## src/rtl/uart_tx.sv

```systemverilog
// Memory-mapped 8N1 UART transmitter: store to BASE_ADDR queues a byte in a
// FIFO, BASE_ADDR+4 reads status and clears the sticky overflow flag on write.
module uart_tx #(
  parameter int unsigned CLKS_PER_BIT = 16,
  parameter int unsigned FIFO_DEPTH   = 8,
  parameter logic [31:0] BASE_ADDR    = 32'h4000_0000
) (
  input  logic        clk,
  input  logic        rst,
  input  logic        we,
  input  logic [31:0] addr,
  input  logic [31:0] wdata,
  output logic [31:0] rdata,
  output logic        tx,
  output logic        busy
);

  localparam int AW = (FIFO_DEPTH > 1) ? $clog2(FIFO_DEPTH) : 1;
  localparam int CW = $clog2(FIFO_DEPTH + 1);
  localparam logic [31:0] STAT_ADDR = BASE_ADDR + 32'd4;
  localparam logic [15:0] BAUD_LAST = 16'(CLKS_PER_BIT - 1);

  typedef enum logic [1:0] {IDLE, START, DATA, STOP} state_e;

  logic [7:0]    mem_q [FIFO_DEPTH];
  logic [AW-1:0] wr_ptr_q, rd_ptr_q;
  logic [CW-1:0] count_q, count_d;
  logic          ovf_q, ovf_d;
  state_e        state_q;
  logic [15:0]   baud_q;
  logic [2:0]    idx_q;
  logic [7:0]    shift_q;
  logic          tx_q;

  logic wr_hit, st_hit, full, empty, push, drop, pop, baud_last;
  logic [15:0] count_ext;

  always_comb begin
    wr_hit    = we && (addr == BASE_ADDR);
    st_hit    = we && (addr == STAT_ADDR);
    full      = (count_q == CW'(FIFO_DEPTH));
    empty     = (count_q == '0);
    // Full is judged before the edge, so a simultaneous pop never rescues a push.
    push      = wr_hit && !full;
    drop      = wr_hit && full;
    pop       = (state_q == IDLE) && !empty;
    baud_last = (baud_q == BAUD_LAST);

    count_d = count_q;
    case ({push, pop})
      2'b10:   count_d = count_q + CW'(1);
      2'b01:   count_d = count_q - CW'(1);
      default: count_d = count_q;
    endcase

    ovf_d = ovf_q;
    if (drop)        ovf_d = 1'b1;
    else if (st_hit) ovf_d = 1'b0;
  end

  always_ff @(posedge clk) begin
    if (push && !rst) mem_q[wr_ptr_q] <= wdata[7:0];
  end

  always_ff @(posedge clk) begin
    if (rst) begin
      wr_ptr_q <= '0;
      rd_ptr_q <= '0;
      count_q  <= '0;
      ovf_q    <= 1'b0;
    end else begin
      if (push) wr_ptr_q <= wr_ptr_q + AW'(1);
      if (pop)  rd_ptr_q <= rd_ptr_q + AW'(1);
      count_q <= count_d;
      ovf_q   <= ovf_d;
    end
  end

  // Serialiser; tx is registered so each bit lasts exactly CLKS_PER_BIT cycles.
  always_ff @(posedge clk) begin
    if (rst) begin
      state_q <= IDLE;
      tx_q    <= 1'b1;
      baud_q  <= '0;
      idx_q   <= '0;
      shift_q <= '0;
    end else begin
      case (state_q)
        IDLE: begin
          tx_q   <= 1'b1;
          baud_q <= '0;
          if (pop) begin
            shift_q <= mem_q[rd_ptr_q];
            state_q <= START;
            tx_q    <= 1'b0;
          end
        end
        START: begin
          if (baud_last) begin
            baud_q  <= '0;
            idx_q   <= '0;
            state_q <= DATA;
            tx_q    <= shift_q[0];
          end else begin
            baud_q <= baud_q + 16'd1;
          end
        end
        DATA: begin
          if (baud_last) begin
            baud_q <= '0;
            if (idx_q == 3'd7) begin
              state_q <= STOP;
              tx_q    <= 1'b1;
            end else begin
              idx_q <= idx_q + 3'd1;
              tx_q  <= shift_q[idx_q + 3'd1];
            end
          end else begin
            baud_q <= baud_q + 16'd1;
          end
        end
        STOP: begin
          if (baud_last) begin
            baud_q  <= '0;
            state_q <= IDLE;
            tx_q    <= 1'b1;
          end else begin
            baud_q <= baud_q + 16'd1;
          end
        end
        default: begin
          state_q <= IDLE;
          tx_q    <= 1'b1;
          baud_q  <= '0;
        end
      endcase
    end
  end

  always_comb begin
    count_ext = 16'(count_q);
    rdata     = '0;
    if (addr == STAT_ADDR)
      rdata = {16'h0000, count_ext[7:0], 4'h0, ovf_q, empty, full, (state_q != IDLE)};
  end

  assign tx   = tx_q;
  assign busy = (state_q != IDLE) || !empty;

endmodule

```

## config.mk

```make
export PLATFORM = ihp-sg13g2
export DESIGN_NAME = uart_tx
export DESIGN_NICKNAME = d
export VERILOG_FILES = /design/src/rtl/uart_tx.sv
export SDC_FILE = /design/constraint.sdc
export NUM_CORES = 1
export LEC_CHECK = 0
export BUFFER_PORTS_ARGS = -buffer_cell sg13g2_buf_2
export CORE_MARGIN = 20
export CORE_UTILIZATION = 30
export DETAILED_ROUTE_END_ITERATION = 10
export RECOVER_POWER = 100
export SYNTH_ARGS = -nofsm -noshare
export SYNTH_HDL_FRONTEND = slang
export SYNTH_SLANG_ARGS = --single-unit
```

## constraint.sdc

```tcl
create_clock -name clk -period 3 [get_ports clk]
set_clock_uncertainty 0.1 [all_clocks]
set_input_delay 0.15 -clock clk [delete_from_list [all_inputs] [get_ports clk]]
set_output_delay 0.15 -clock clk [all_outputs]
set_load 0.02 [all_outputs]
```

==> flow_summary.toml <==
[route]
postRouteAntennaNets = 0
num_vias = 3421
wirelength_microns = 15800
via_per_inst = 5.39
drtIter0Drc = 123
firstDrtPassIters = 4
wire_per_inst_microns = 24.8
drc = 0

[final_layout]
drive_gt1_frac = 0.101
postLayoutCoreUtil = 0.364
areaGrowthSynthToFinish_pct = 19.1
nFillCells = 1985
antenna_cells = 0
layout.cells.non_filler = 635
nets = 697

[floorplan]
io_pins = 101
n_tap_cell = 0
initial_utilization = 0.305
die_w_microns = 221
core-area_sq_um = 32100
floorplan.die_area_sq_um = 48700
num_rows = 47
die_h_microns = 221

[clocking]
clk_pin_slew_worst_paths_ns = 0.03
clkLatencyLatePin_ns = 0.30
htree_levels = 4
cts_tree = "built"
cts-root-buf = "buf_8"
clk_path_buf_depth = 2
cts_made_buffers = 17
postCtsHoldBufs = 7
cts_setup_buffers = 0
cts.sinks = 105
post_cts_resized = 0

[global_routing]
track_usage = 0.0448
grt_max_degree = 17
antenna_found_initial = 0
first_global_vias = 3739
grt_pass1_wl_microns = 24800
overflow = 0

[min_path]
holdPathStages = 2
hp-class = "in -> reg"
hold_start = "wdata[7]"

[synth]
synth_area_leaders = "dfrbpq_1 (53%), mux2_1 (15%), mux4_1 (6.6%)"
synthFlopType = "dfrbpq_1"
syn-cell-area_sq_um = 9790
ys_top_cells_by_count = "dfrbpq_1 (105), mux2_1 (81), buf_1 (55)"
ys_ff_latch = 105
yosysSeqAreaShare = 0.525
yosys.area.top_type = "dfrbpq_1"
syn_inst = 469
yosysMostFrequentCell = "dfrbpq_1"
synth.distinct_cells = 32
yosys_warnings = 1
avgSynthCellArea_sq_um = 20.9
synth_top_cell_area_share = 0.525

[sta]
setup_viol = 0
fin_crit_sh = 0.621
tns_ns = 0
max_freq_mhz = 537
maxSlewViolCount = 0
grt_setup_unrepaired = "no"
fin_crit_ns = 1.86
drv_fanout = 1
tightest_slew_ns = 0.564
maxSlewHeadroom = 0.775
hold_viol_final = 0
fin_ws_ns = 1.14

[setup_path]
worst-path-max-fanout = 8
path_cells = "nor3_1 > a21o_1 > nor4_1 > nand4_1 > buf_1 > mux2_1"
cp_top_family = "simple AND/OR/NAND/NOR gates"
critPathMaxStageDelay_ns = 0.44
worstSetupEndpointType = "register"
ff2ff_path_depth = 6
start_kind = "register"
cp.arrival_ns = 1.94
crit_end = "mem_q[6][6]"
crit_type = "reg -> reg"
required_ns = 3.08
path_depth = 6
slowest_stage = "nor4_1"
r2r_start = "count_q[1]"
rrSetupSlack_ns = 1.14
worstSetupStartpoint = "count_q[1]"
crit_buf_inv = 1
worstReg2RegEnd = "mem_q[6][6]"

[job]
cap_violations = 0

[pwr]
power.density_nw_per_um2 = 329
p_leak_nw = 1340
ir_worst_vdd_uv = 2730

[placed_design]
dp_slack_ns = 1.24
dp_hpwl_microns = 11600
portBuffers = 52
dp_cells = 603
routabilityCongestion = 0.476

[outcome]
violations = "max-fanout violations"
status = "finished with violations"
## where the power goes
group	total, W	internal [W]	switching [W]
registers	0.00208	0.00202	0.0000545
logic	0.000555	0.000306	0.000249
clock network	0.00121	0.000805	0.000402
## per-layer routing
metal	GRT usage	up-vias	wire length [microns]
Metal3	0.0744	25	7160
Metal4	0	0	163
Metal2	0.109	1484	8450
Metal1	-	1912	-
Metal5	0	-	0
## cell type report
class,instances,area [sq um],share of cell area
inverter,7,38.1,0.00327
clock inverter,7,38.1,0.00327
sequential,105,5140,0.441
multi-input combinational,285,4000,0.343
clock buffer,17,749,0.0642
timing repair buffer,85,766,0.0656
tie,129,936,0.0802
## per-stage QoR
stage                     hold WS (ns)  total power [W]  area (sq um)
after floorplan                  0.180          0.00255         10700
after global placement           0.206          0.00264         10800
after detailed placement         0.205          0.00265         10800
after CTS                     0.000631          0.00388         11700
after global routing           0.00805          0.00397         11700
final                           0.0163          0.00384         11700
## how the worst min path moves through the flow
stage             endpoint  slack (ns)
6_report       mem_q[4][7]        0.02
2_1_floorplan    baud_q[0]        0.18
4_1_cts        mem_q[4][5]      0.0006
5_1_grt        mem_q[4][7]       0.008
3_5_place_dp    shift_q[7]        0.21
3_3_place_gp     baud_q[0]        0.21
## cell usage in the layout (no fill, tap or decap), types with 4 or more instances in the layout
cell	instances
and4_1	7
inv_1	14
and3_1	4
dfrbpq_1	105
nor2b_1	8
mux2_1	81
buf_16	16
nand2b_1	6
a21oi_1	6
xor2_1	15
buf_2	42
tielo	24
nand4_1	10
tiehi	105
nand2_1	8
dlygate4sd3_1	8
mux4_1	17
nor4_2	4
o21ai_1	4
nor4_1	9
nand3_1	15
nor3_1	17
and2_1	9
buf_1	35
xnor2_1	7
nor2_1	48
## registers in the layout, summed over array words and instances, names as in the netlist
register  flops
idx_q         3
mem_q        64
state_q       2
rd_ptr_q      3
ovf_q         1
tx            1
count_q       4
wr_ptr_q      3
shift_q       8
baud_q       16
## worst reg2reg max path, stage delays in order, from the launching register on
cell      delay [ns]
dfrbpq_1        0.24
nor3_1          0.14
a21o_1          0.15
nor4_1          0.44
nand4_1         0.20
buf_1           0.27
mux2_1          0.20
## cells by family after synthesis
group,count (synthesis),synth area share
AO/OA/AOI/OAI,15,0.0157
buffers and inverters,77,0.0630
flip-flops,105,0.525
XOR/XNOR,22,0.0326
multiplexers,98,0.216
AND/OR/NAND/NOR,150,0.146
other,2,0.00148
Power figures use the tool's default switching activity.
